[src/rtl/mul_rebuild_if.sv]
// -----------------------------------------------------------------------------
// mul_rebuild_if
// Request/response bundle for the dividend-rebuild unit.
//   start       : operation request, honoured only while busy is low
//   i_shang     : quotient (multiplier), size bits
//   i_divisor   : divisor (multiplicand), size bits
//   i_yushu     : remainder (addend), size bits
//   busy        : operation in progress
//   done        : one-cycle pulse when o_dividend / o_err update
//   o_dividend  : rebuilt dividend, 2*size bits, held until the next done
//   o_err       : inconsistent triple (divisor==0 or yushu>=divisor)
// The master modport is the requester; the slave modport is the unit.
// -----------------------------------------------------------------------------
interface mul_rebuild_if #(
    parameter int size = 4
);
    logic                  start;
    logic [size-1:0]       i_shang;
    logic [size-1:0]       i_divisor;
    logic [size-1:0]       i_yushu;
    logic                  busy;
    logic                  done;
    logic [2*size-1:0]     o_dividend;
    logic                  o_err;

    modport master (
        output start, i_shang, i_divisor, i_yushu,
        input  busy, done, o_dividend, o_err
    );

    modport slave (
        input  start, i_shang, i_divisor, i_yushu,
        output busy, done, o_dividend, o_err
    );
endinterface

[src/rtl/mul_rebuild.sv]
// -----------------------------------------------------------------------------
// mul_rebuild
// Sequential shift-add multiply-accumulate that rebuilds a dividend from a
// division result: o_dividend = i_shang * i_divisor + i_yushu (unsigned).
// One multiplier bit is consumed per clock, so an operation takes size cycles
// after the accept edge. A divisor of zero or a remainder not below the
// divisor raises o_err; the result is still computed.
// Ports:
//   clk  : rising-edge clock
//   rst  : synchronous active-high reset
//   bus  : mul_rebuild_if.slave (start/busy/done handshake, operands, result)
// -----------------------------------------------------------------------------
module mul_rebuild #(
    parameter int size = 4
) (
    input  logic           clk,
    input  logic           rst,
    mul_rebuild_if.slave   bus
);
    localparam int CNT_W = $clog2(size) + 1;

    typedef enum logic {IDLE, RUN} state_t;

    state_t                  state;
    state_t                  state_n;

    logic [2*size-1:0]       acc;
    logic [2*size-1:0]       mcand;
    logic [size-1:0]         mplier;
    logic [CNT_W-1:0]        cnt;
    logic                    err_r;

    logic                    busy_r;
    logic                    done_r;
    logic [2*size-1:0]       dividend_r;
    logic                    err_out_r;

    logic                    load;
    logic                    finish;
    logic [2*size-1:0]       acc_sum;

    assign bus.busy       = busy_r;
    assign bus.done       = done_r;
    assign bus.o_dividend = dividend_r;
    assign bus.o_err      = err_out_r;

    // Conditional add for the current multiplier bit; the final result must
    // include the add of the last step, so it is taken from here, not acc.
    assign acc_sum = acc + (mplier[0] ? mcand : '0);

    always_ff @(posedge clk) begin
        if (rst) begin
            state <= IDLE;
        end else begin
            state <= state_n;
        end
    end

    always_comb begin
        state_n = state;
        load    = 1'b0;
        finish  = 1'b0;
        case (state)
            IDLE: begin
                if (bus.start) begin
                    load    = 1'b1;
                    state_n = RUN;
                end
            end
            RUN: begin
                if (cnt == CNT_W'(size - 1)) begin
                    finish  = 1'b1;
                    state_n = IDLE;
                end
            end
            default: state_n = IDLE;
        endcase
    end

    always_ff @(posedge clk) begin
        if (rst) begin
            acc        <= '0;
            mcand      <= '0;
            mplier     <= '0;
            cnt        <= '0;
            err_r      <= 1'b0;
            busy_r     <= 1'b0;
            done_r     <= 1'b0;
            dividend_r <= '0;
            err_out_r  <= 1'b0;
        end else begin
            done_r <= 1'b0;
            if (load) begin
                acc    <= {{size{1'b0}}, bus.i_yushu};
                mcand  <= {{size{1'b0}}, bus.i_divisor};
                mplier <= bus.i_shang;
                cnt    <= '0;
                err_r  <= (bus.i_divisor == '0) | (bus.i_yushu >= bus.i_divisor);
                busy_r <= 1'b1;
            end else if (state == RUN) begin
                acc    <= acc_sum;
                mcand  <= mcand << 1;
                mplier <= mplier >> 1;
                cnt    <= cnt + 1'b1;
                if (finish) begin
                    dividend_r <= acc_sum;
                    err_out_r  <= err_r;
                    done_r     <= 1'b1;
                    busy_r     <= 1'b0;
                end
            end
        end
    end
endmodule

[src/flat_wrapper.sv]
// flat-port wrapper written by rule: the top's interface ports become plain ports
module mul_rebuild_flat 
#(
    parameter int size = 4
)
  (clk, rst, bus_start, bus_i_shang, bus_i_divisor, bus_i_yushu, bus_busy, bus_done, bus_o_dividend, bus_o_err);
  mul_rebuild_if #(.size(size)) bus_i ();
  input  logic clk;
  input  logic rst;
  input wire logic [$bits(bus_i.start)-1:0] bus_start;
  input wire logic [$bits(bus_i.i_shang)-1:0] bus_i_shang;
  input wire logic [$bits(bus_i.i_divisor)-1:0] bus_i_divisor;
  input wire logic [$bits(bus_i.i_yushu)-1:0] bus_i_yushu;
  output wire logic [$bits(bus_i.busy)-1:0] bus_busy;
  output wire logic [$bits(bus_i.done)-1:0] bus_done;
  output wire logic [$bits(bus_i.o_dividend)-1:0] bus_o_dividend;
  output wire logic [$bits(bus_i.o_err)-1:0] bus_o_err;
  assign bus_i.start = bus_start;
  assign bus_i.i_shang = bus_i_shang;
  assign bus_i.i_divisor = bus_i_divisor;
  assign bus_i.i_yushu = bus_i_yushu;
  assign bus_busy = bus_i.busy;
  assign bus_done = bus_i.done;
  assign bus_o_dividend = bus_i.o_dividend;
  assign bus_o_err = bus_i.o_err;
  mul_rebuild #(.size(size)) u_core (.clk(clk), .rst(rst), .bus(bus_i));
endmodule
[config.mk]
export PLATFORM = ihp-sg13g2
export DESIGN_NAME = mul_rebuild_flat
export DESIGN_NICKNAME = d
export VERILOG_FILES = /design/src/rtl/mul_rebuild_if.sv /design/src/rtl/mul_rebuild.sv /design/src/flat_wrapper.sv
export SDC_FILE = /design/constraint.sdc
export NUM_CORES = 1
export LEC_CHECK = 0
export BUFFER_PORTS_ARGS = -buffer_cell sg13g2_buf_1
export CAP_MARGIN = 15
export CORE_MARGIN = 20
export CORE_UTILIZATION = 25
export CTS_CLUSTER_SIZE = 8
export DETAILED_ROUTE_END_ITERATION = 12
export GPL_TIMING_DRIVEN = 0
export PLACE_DENSITY = 0.47
export REMOVE_ABC_BUFFERS = 1
export SLEW_MARGIN = 20
export SYNTH_ARGS = -nofsm -noshare
export SYNTH_HDL_FRONTEND = slang
export SYNTH_SLANG_ARGS = --single-unit
[constraint.sdc]
create_clock -name clk -period 3.8 [get_ports clk]
set_input_delay 0.57 -clock clk [delete_from_list [all_inputs] [get_ports clk]]
set_output_delay 0.57 -clock clk [all_outputs]
set_load 0.01 [all_outputs]
# After elaboration in Yosys (flattened, before gate mapping)
# Cells that the tools add are included.
# W data, S select, Z words.
# totals
register_bits	36
elab_cells	43
# classes
n_addsub	2
order_cmp	1
eq_ne	1
mux	17
bitwise	3
reduce_logical	7
# ops
op	n
$mux W4	6
$mux W1	9
$add A8 B8 Y8	1
$mux W8	1
$ge A4 B4 Y1	1
$logic_not A4 Y1	1
$reduce_bool A2 Y1	2
$add A3 B1 Y3 const B	1
$eq A3 B2 Y1 const B	1
$reduce_and A3 Y1	1
$reduce_or A3 Y1	1
$not A1 Y1	2
$pmux W1 S2	1
$reduce_and A2 Y1	1
$reduce_or A2 Y1	1
$or A1 B1 Y1	1

# Depth between registers and ports, before layout
# Gate-level depths: netlist of run 1.
# depth
ltp_word	6
ltp_mapped	7
mapped_depth_nobuf	7

# Worst setup path before layout of run 1
# OpenSTA, ideal clock, no wires.
# synth_path
path_type	input port to flip-flop
from	input rst
to	register u_core.dividend_r[4] (netlist: u_core.bus.o_dividend[4])
t_arrival_ps	1213
path_slack_ps	2467
stages	6
cell_sequence	inv_1 nand2_1 inv_2 and4_1 o21ai_1 nand3_1
# synth_lines
item	line_no	source
start, declared	flat_wrapper.sv:9	input logic rst;
end signal, assigned	mul_rebuild.sv:106	dividend_r <= acc_sum;
end, declared	mul_rebuild.sv:35	logic [2*size-1:0] dividend_r;

==> run_results.csv, run 1 <==
group,metric,value,unit
status,outcome,"complete, no violations",
clock_network,cts_root_buffer,"buf_4",
sta,tightest_slew,305,ps
power,switching_share,17.8,%
die,die_area,27900,um^2
power,irDropWorstVdd,2.38,mV
power,intPower,0.000637,W
global_route,grt-ovfl-total,0,
clock_network,ctsResizeCount,0,
die,die_h,167,um
sta,setup_violations,0,
placed_design,place_hpwl,5780,um
global_route,grt_pass1_wl,12600,um
global_route,grt_util_metal3,6.57,%
sta,finalMaxSlewViolations,0,
worst_setup_path,r2r_end,"u_core.bus.o_dividend[4]$_SDFFE_PP0P_",
clock_network,clk_path_buf_depth,2,
global_route,antenna_found_initial,0,
worst_setup_path,crit_required,3900,ps
cells_and_area,final_common_cell,"buf_1",
power,power_per_cell_area,170,nW/um^2
placed_design,routabilityCongestion,0.466,
worst_setup_path,worst-r2r-setup-slack,1950,ps
die,start_util,26.3,%
synthesis,syn-cell-area,4030,um^2
route,wl_per_cell,21.3,um
cells_and_area,nNetsFinal,363,
route,route.vias.total,1902,
global_route,grt_pass1_vias,2052,
synthesis,synthDistinctLibCells,33,
worst_hold_path,whs_path_depth,2,
die,core,15300,um^2
worst_hold_path,hp-start,"u_core.bus.o_dividend[2]$_SDFFE_PP0P_",
global_route,grt_usage,3.97,%
synthesis,synth_area_leaders,"dfrbpq_1 44%, nand2_1 6.1%, nor2_1 5.8%",
synthesis,ys_seq_area_share,43.7,%
cells_and_area,synthToLayoutAreaGrowth,13.3,%
cells_and_area,diodes,0,
clock_network,clk_pin_slew,40,ps
synthesis,synth_top_cell_area_share,43.7,%
sta,fin_skew,7.63,ps
worst_setup_path,cp_data_arrival_time,2090,ps
placed_design,dpl-instance-area,4420,um^2
clock_network,holdBufCountCts,0,
clock_network,postCtsSetupBuffers,0,
route,drtPass1Iterations,4,
cells_and_area,register_area,1760,um^2
clock_network,h-tree-depth,3,
cells_and_area,multi_input_area,1960,um^2
route,wl,7450,um
route,routed_via_density,5.43,
die,die_w,167,um
sta,setup_tns,0,ps
cells_and_area,design_area,4570,um^2
placed_design,port_buffers,25,
worst_hold_path,hold_path.class,"reg2reg",
die,taps,0,
synthesis,syn_inst,269,
power,power.leakage,679,nW
clock_network,clock_latency,230,ps
cells_and_area,most-common-layout-cells,"47 x buf_1, 36 x dfrbpq_1, 36 x tiehi, 34 x nand2_1, 32 x nor2_1",
route,ant_nets,0,
worst_setup_path,reg2reg_depth,11,
sta,drv_fanout,0,
sta,grt_setup_unrepaired,"false",
worst_setup_path,rr_startpoint,"u_core.state$_SDFF_PP0_",
die,num_rows,32,
die,pin_count,26,
sta,hold_viol,0,
power,p_comb_share,7.7,%
global_route,grt_start_max_net_pins,9,
global_route,grt_use_metal2,9.67,%
sta,max-slew-margin-rel,87.8,%
clock_network,clock_sinks,36,
worst_hold_path,hold_end,"u_core.bus.o_dividend[2]$_SDFFE_PP0P_",
worst_setup_path,startpoint_type,"primary input",
global_route,use_metal4,0,%
placed_design,dp_worst_setup_slack,1540,ps
route,drt-initial-drc-count,66,
sta,holdWs,284,ps
cells_and_area,fillCellCount,1071,
worst_setup_path,critical_path_class,"in2reg",
worst_setup_path,crit_fanout,8,
route,drcViolationCount,0,
sta,period_share,52.6,%
sta,layout_setup_ws,1800,ps
power,power_frac_clock,23.7,%
synthesis,synth_top_cell_by_area,"dfrbpq_1",
power,p_seq_share,68.6,%
clock_network,cts_tree,"done",
clock_network,numCtsBuffers,9,
synthesis,ys_warn_count,1,
worst_setup_path,end_kind,"flop",
power,power_switching,0.000138,W
synthesis,ys_ff_latch,36,
synthesis,avgSynthCellArea,15.0,um^2
sta,min_period,2000,ps
job,drv_cap,0,
global_route,top_usage_layer,"Metal2",
cells_and_area,drive_above_1_share,4.29,%
sta,max_freq,500,MHz
## cells by family (layout without fill, tap and decap cells)
family,count (synthesis),after routing,synth area share (%)
and+or+nand+nor,121,121,25.4
AOI/OAI and AO/OA,59,59,14.5
DFF,36,36,43.7
buffers and inverters,30,76,7.47
xor gates and xnor gates,13,13,4.68
muxes,9,9,4.05
other,1,36,0.180
## worst max-delay path: stages
cell,delay [ps]
buf_1,50
buf_1,180
buf_1,220
inv_1,130
nand2_1,130
buf_1,210
inv_2,80
buf_1,180
and4_1,140
o21ai_1,100
nand3_1,90
## cells in the mapped netlist (all sizes together)
cell     n
dfrbpq  36
nand2   35
nor2    32
a21oi   23
o21ai   23
inv     16
buf     14
nand3   14
mux2     9
nand2b   9
nor2b    7
nor3     7
xnor2    7
a221oi   6
xor2     6
and2     5
a22oi    4
a21o     3
nand3b   3
or2      3
nand4    2
nor4     2
and3     1
and4     1
tiehi    1
## flip-flops by register name, summed over array words and instances, names as in the netlist
name                   flops
u_core.mcand               8
u_core.bus.done            1
u_core.bus.o_err           1
u_core.acc                 8
u_core.err_r               1
u_core.bus.o_dividend      8
u_core.mplier              4
u_core.state               1
u_core.cnt                 3
u_core.bus.busy            1
## per-layer routing
metal	vias up	wire length [um]
Metal1	1068	-
Metal2	817	3870
Metal3	17	3460
Metal4	0	118
Metal5	-	0
## cell type report
type	count	share of cell area, %
multi-input combinational	202	42.9
sequential	36	38.6
timing repair buffer	47	7.47
tie	36	5.72
clock buffer	9	2.86
inverter	16	1.95
clock inverter	4	0.477
## worst max path at each step
stage | cells past startpoint | slack, ps | to | startpoint
after CTS | 11 | 1790 | u_core.bus.o_dividend[4]$_SDFFE_PP0P_ | rst
after global routing | 11 | 1610 | u_core.bus.o_dividend[4]$_SDFFE_PP0P_ | rst
after global placement | 7 | 1680 | u_core.bus.o_dividend[4]$_SDFFE_PP0P_ | u_core.state$_SDFF_PP0_
after detailed placement | 11 | 1540 | u_core.bus.o_dividend[4]$_SDFFE_PP0P_ | rst
final | 11 | 1800 | u_core.bus.o_dividend[4]$_SDFFE_PP0P_ | rst
after floorplan | 7 | 2250 | u_core.bus.o_dividend[4]$_SDFFE_PP0P_ | u_core.state$_SDFF_PP0_
## through the flow
| step | std cells | utilization, % | power [W] |
|---|---|---|---|
| 5_1_grt | 350 | 29.8 | 0.000811 |
| 3_5_place_dp | 337 | 28.8 | 0.000598 |
| 4_1_cts | 350 | 29.8 | 0.000786 |
| 6_report | 350 | 29.8 | 0.000775 |
| 3_3_place_gp | 315 | 27.8 | 0.000593 |
| 2_1_floorplan | 290 | - | 0.000574 |
## power groups by stage
stage	Combinational (W)	Clock [W]	Sequential (W)
after floorplan	0.0000326	0	0.000541
after global placement	0.0000474	0	0.000546
after detailed placement	0.0000598	0	0.000538
after CTS	0.0000600	0.000194	0.000531
after global routing	0.0000692	0.000210	0.000532
final	0.0000597	0.000184	0.000532
Power figures use the tool's default switching activity.
==> run 2: changes to the inputs <==
- PLACE_DENSITY: 0.47 -> 0.49
- clock period: 3.8 -> 1.7 ns (I/O delays scaled with it)
==> run_results.csv, run 2 (synthesis gave the netlist of run 1 again) <==
group,metric,value,unit
cells_and_area,synthToLayoutAreaGrowth,14.1,%
route,drt-metal2-wl,4040,um
worst_setup_path,cp_data_arrival_time,1650,ps
clock_network,cts_tree,"done",
clock_network,h-tree-depth,3,
status,outcome,"complete, no violations",
die,die_h,167,um
worst_setup_path,critical_path_class,"reg2reg",
worst_setup_path,crit_chain,"buf_4 -> buf_2 -> nand3_1 -> nor2_2 -> nand2_2 -> buf_4 -> inv_2 -> buf_4 -> and4_1 -> o21ai_1 -> nand3_1",
sta,period_share,90.3,%
power,power.leakage,672,nW
worst_setup_path,startpoint_type,"flop",
cells_and_area,diodes,0,
cells_and_area,final_util,30.0,%
clock_network,clock_sinks,36,
job,drv_cap,0,
die,num_rows,32,
placed_design,place_hpwl,5770,um
worst_setup_path,worst-r2r-setup-slack,160,ps
global_route,grt_start_max_net_pins,9,
worst_setup_path,rr_startpoint,"u_core.state$_SDFF_PP0_",
worst_setup_path,r2r_end,"u_core.bus.o_dividend[4]$_SDFFE_PP0P_",
route,routed_via_density,5.39,
sta,min_period,1540,ps
sta,drv_fanout,0,
worst_setup_path,end_kind,"flop",
sta,fin_skew,5.71,ps
placed_design,routabilityCongestion,0.468,
worst_setup_path,cpPeakStageDelay,230,ps
die,die_area,27900,um^2
sta,grt_setup_unrepaired,"false",
sta,max-slew-margin-rel,87.6,%
route,drt-initial-drc-count,48,
global_route,grt_pass1_wl,12200,um
route,wl,7410,um
cells_and_area,multi_input_area,1970,um^2
cells_and_area,nNetsFinal,363,
worst_setup_path,cp_common_cell,"buf_4",
sta,max_freq,651,MHz
power,power_per_cell_area,377,nW/um^2
clock_network,clk_pin_slew,40,ps
cells_and_area,fillCellCount,1089,
worst_setup_path,cp_top_family,"buffers and inverters",
global_route,grt_pass1_vias,1960,
clock_network,cts_root_buffer,"buf_4",
worst_setup_path,cp.depth,11,
worst_setup_path,cp.buffers_inverters,5,
die,start_util,26.3,%
route,drtPass1Iterations,4,
cells_and_area,final_common_cell,"buf_1",
worst_setup_path,critPathCapture,"u_core.bus.o_dividend[4]$_SDFFE_PP0P_",
cells_and_area,drive_above_1_share,6.29,%
route,metal4_length,31,um
global_route,grt_usage,3.86,%
sta,setup_tns,0,ps
power,irDropWorstVdd,5.02,mV
die,die_w,167,um
global_route,antenna_found_initial,0,
route,wl_per_cell,21.2,um
worst_hold_path,hold_path.class,"in2reg",
clock_network,clock_latency,230,ps
placed_design,port_buffers,25,
clock_network,numCtsBuffers,9,
sta,finalMaxSlewViolations,0,
sta,hold_viol,0,
worst_setup_path,crit_required,1810,ps
die,taps,0,
global_route,grt-ovfl-total,0,
route,wl_metal3,3330,um
die,pin_count,26,
worst_setup_path,crit_fanout,8,
route,route.vias.total,1886,
route,ant_nets,0,
route,drcViolationCount,0,
worst_setup_path,reg2reg_depth,11,
worst_setup_path,critPathSlowestCell,"dfrbpq_2",
cells_and_area,most-common-layout-cells,"43 x buf_1, 36 x tiehi, 35 x dfrbpq_1, 33 x nand2_1, 31 x nor2_1",
sta,setup_violations,0,
cells_and_area,register_area,1770,um^2
sta,tightest_slew,312,ps
clock_network,clk_path_buf_depth,2,
worst_setup_path,critical_path.startpoint,"u_core.state$_SDFF_PP0_",
die,core,15300,um^2
-- run 2: cell types whose count changed in the layout (fill, tap and decap cells not counted) --
cell,change
buf_2,+1
dfrbpq_2,+1
nand2_2,+1
nand2_1,-1
nor2_2,+1
buf_4,+3
dfrbpq_1,-1
nor2_1,-1
buf_1,-4
-- run 2: cell type report --
class / count / share of cell area [%]
clock buffers: 9 / 2.84
clock inverters: 4 / 0.473
inverters: 16 / 1.93
multi-input cells: 202 / 42.8
flip-flops and latches: 36 / 38.4
tie cells: 36 / 5.68
repair buffers: 47 / 7.93
-- run 2: power breakdown --
group | switching, W | internal, W
Sequential | 0.0000158 | 0.00117
Combinational | 0.0000829 | 0.0000495
Clock | 0.000211 | 0.000201
-- run 2: worst min path at each step --
stage / to / slack (ps) / from / cells past startpoint
after CTS: u_core.mplier[3]$_SDFFE_PP0P_ / 200 / bus_i_shang[3] / 3
after global placement: u_core.bus.o_dividend[5]$_SDFFE_PP0P_ / 270 / u_core.bus.o_dividend[5]$_SDFFE_PP0P_ / 2
after detailed placement: u_core.bus.o_dividend[3]$_SDFFE_PP0P_ / 280 / u_core.bus.o_dividend[3]$_SDFFE_PP0P_ / 2
after global routing: u_core.mplier[3]$_SDFFE_PP0P_ / 190 / bus_i_shang[3] / 3
after floorplan: u_core.bus.o_err$_SDFFE_PP0P_ / 280 / u_core.err_r$_SDFFE_PP0P_ / 2
final: u_core.mplier[3]$_SDFFE_PP0P_ / 220 / bus_i_shang[3] / 3
-- run 2: repair_timing --
item,CTS,global route
pin swaps,0,1
resized for setup,7,3
setup endpoints to repair,4,2
hold buffers,0,0
setup buffers,0,1
-- run 2: worst min-delay path, delay by kind of cell --
family	cells	cell delay, ps
AOI/OAI and AO/OA	1	70
buffers and inverters	1	50
and+or+nand+nor	1	40
-- run 2: stage by stage --
step                      hold WS (ps)  instance area (um^2)  std cells  power, W  setup slack [ps]
after floorplan                    280                  4080        290   0.00128               148
after global placement             272                  4260        315   0.00133              -397
after detailed placement           277                  4420        337   0.00134              -394
after CTS                          203                  4580        349   0.00176              28.9
after global routing               192                  4600        350   0.00182              13.7
final                              215                  4600        350   0.00174               165
-- run 2: metal layers --
metal | vias up | share of wire (%) | GRT usage [%]
Metal4 | 0 | 0.42 | 0
Metal3 | 13 | 45 | 6.00
Metal2 | 813 | 55 | 9.88
Metal5 | - | 0 | 0
Metal1 | 1060 | - | -
==> run 3: changes to the inputs <==
- clock period: 1.7 -> 1.29 ns (I/O delays scaled with it)
==> run_results.csv, run 3 (synthesis gave the netlist of run 1 again) <==
group,metric,value,unit
cells_and_area,fin_cells,388,
placed_design,place_hpwl,5770,um
worst_setup_path,critical_path_class,"reg2reg",
clock_network,cts_tree,"done",
power,power_frac_clock,23.5,%
sta,period_share,108,%
cells_and_area,drive_above_1_share,11.9,%
global_route,grt_start_max_net_pins,9,
cells_and_area,final_common_cell,"buf_1",
power,power_switching,0.000423,W
route,drcViolationCount,0,
sta,layout_setup_ws,-104,ps
die,die_area,27900,um^2
status,violations,"setup timing",
global_route,antenna_found_initial,0,
placed_design,port_buffers,25,
die,taps,0,
route,ant_nets,0,
clock_network,h-tree-depth,3,
die,die_h,167,um
job,drv_cap,0,
die,start_util,26.3,%
sta,max_freq,717,MHz
worst_hold_path,hold_path.class,"in2reg",
global_route,grt-ovfl-total,0,
die,pin_count,26,
sta,max-slew-margin-rel,88.5,%
power,switching_share,18.1,%
power,p_seq_share,67.4,%
placed_design,routabilityCongestion,0.468,
clock_network,clk_pin_slew,50,ps
route,drtPass1Iterations,4,
cells_and_area,register_area,1770,um^2
sta,tightest_slew,287,ps
die,die_w,167,um
route,drt-metal2-wl,4480,um
cells_and_area,nNetsFinal,401,
cells_and_area,diodes,0,
sta,hold_viol,0,
cells_and_area,synthToLayoutAreaGrowth,24.8,%
power,p_comb_share,9.1,%
route,drt-initial-drc-count,92,
sta,setup_violations,6,
sta,drv_fanout,0,
placed_design,dp_cells,337,
route,wl_per_cell,20.4,um
status,outcome,"complete, but fails checks",
route,routed_via_density,5.23,
worst_setup_path,crit_required,1410,ps
sta,finalMaxSlewViolations,0,
clock_network,cts_root_buffer,"buf_4",
route,wl,7930,um
cells_and_area,fillCellCount,1069,
worst_setup_path,cp_data_arrival_time,1510,ps
global_route,grt_pass1_vias,2086,
clock_network,clock_sinks,36,
cells_and_area,most-common-layout-cells,"64 x buf_1, 36 x tiehi, 33 x nand2_1, 31 x dfrbpq_1, 30 x nor2_1",
worst_setup_path,startpoint_type,"flop",
sta,min_period,1390,ps
power,power_per_cell_area,463,nW/um^2
sta,grt_setup_unrepaired,"true",
worst_setup_path,crit_fanout,4,
route,route.vias.total,2031,
power,intPower,0.00191,W
route,top_layer,"Metal4",
clock_network,numCtsBuffers,9,
power,irDropWorstVdd,6.65,mV
worst_setup_path,end_kind,"flop",
sta,fin_skew,6.10,ps
power,power.leakage,651,nW
global_route,grt_usage,4.13,%
global_route,grt_pass1_wl,13100,um
cells_and_area,multi_input_area,1990,um^2
clock_network,clk_path_buf_depth,2,
die,core,15300,um^2
clock_network,holdBufCountCts,0,
sta,holdWs,152,ps
route,wl_metal3,3360,um
die,num_rows,32,
route,metal4_length,97,um
clock_network,clock_latency,230,ps
[run 3: cell types whose count changed in the layout (fill, tap and decap cells not counted), sizes merged]
cell	delta
buf	+38
[run 3: cell type report]
cell class | instances | area share [%]
multi-input combinational | 202 | 39.5
timing repair buffer | 85 | 15.1
inverter | 16 | 1.98
clock buffer | 9 | 2.59
clock inverter | 4 | 0.432
sequential | 36 | 35.2
tie | 36 | 5.19
[run 3: final timing paths]
| path | slack [ps] | depth (start not counted) | from | to |
|---|---|---|---|---|
| worst max-delay path | -100 | 10 | u_core.acc[1]$_SDFFE_PP0P_ | u_core.acc[5]$_SDFFE_PP0P_ |
| worst min-delay path | 150 | 3 | bus_i_shang[3] | u_core.mplier[3]$_SDFFE_PP0P_ |
| worst min register to register | 280 | 2 | u_core.bus.o_dividend[3]$_SDFFE_PP0P_ | u_core.bus.o_dividend[3]$_SDFFE_PP0P_ |
| worst max register to register | -100 | 10 | u_core.acc[1]$_SDFFE_PP0P_ | u_core.acc[5]$_SDFFE_PP0P_ |
[run 3: stage by stage]
step                      worst slack [ps]  TNS, ps  total power [W]  util, %  cell area, um^2
after floorplan                       -262     -737          0.00169        -             4080
after global placement                -807    -6990          0.00175     27.8             4260
after detailed placement              -804    -5870          0.00176     28.8             4420
after CTS                            -39.8    -65.5          0.00235     32.2             4940
after global routing                  -188    -1080          0.00244     32.8             5030
final                                 -104     -347          0.00233     32.8             5030
[run 3: power groups by stage]
| stage | combinational, W | sequential, W | clock, W |
|---|---|---|---|
| finish | 0.000212 | 0.00157 | 0.000547 |
| global route | 0.000242 | 0.00157 | 0.000621 |
| detailed placement | 0.000176 | 0.00158 | 0 |
| floorplan | 0.0000961 | 0.00159 | 0 |
| global placement | 0.000139 | 0.00161 | 0 |
| CTS | 0.000208 | 0.00157 | 0.000573 |
[run 3: metal layers]
layer	vias up	GRT usage [%]
Metal5	-	0
Metal4	0	0
Metal3	24	6.11
Metal2	870	11.0
Metal1	1137	-
[run 3: critical path, stage by stage, from the launching register on]
cell      delay [ps]
dfrbpq_2         210
buf_2             80
buf_1             70
and2_1            70
a221oi_1          90
buf_2            130
buf_2             80
nor4_1            40
a221oi_1         150
mux2_1           210
mux2_1           130
[run 3: timing repair]
item / in CTS / in global routing
pin swaps: 8 / 20
endpoints found under the setup margin: 22 / 18
gates resized for setup: 28 / 13
setup buffers: 36 / 12
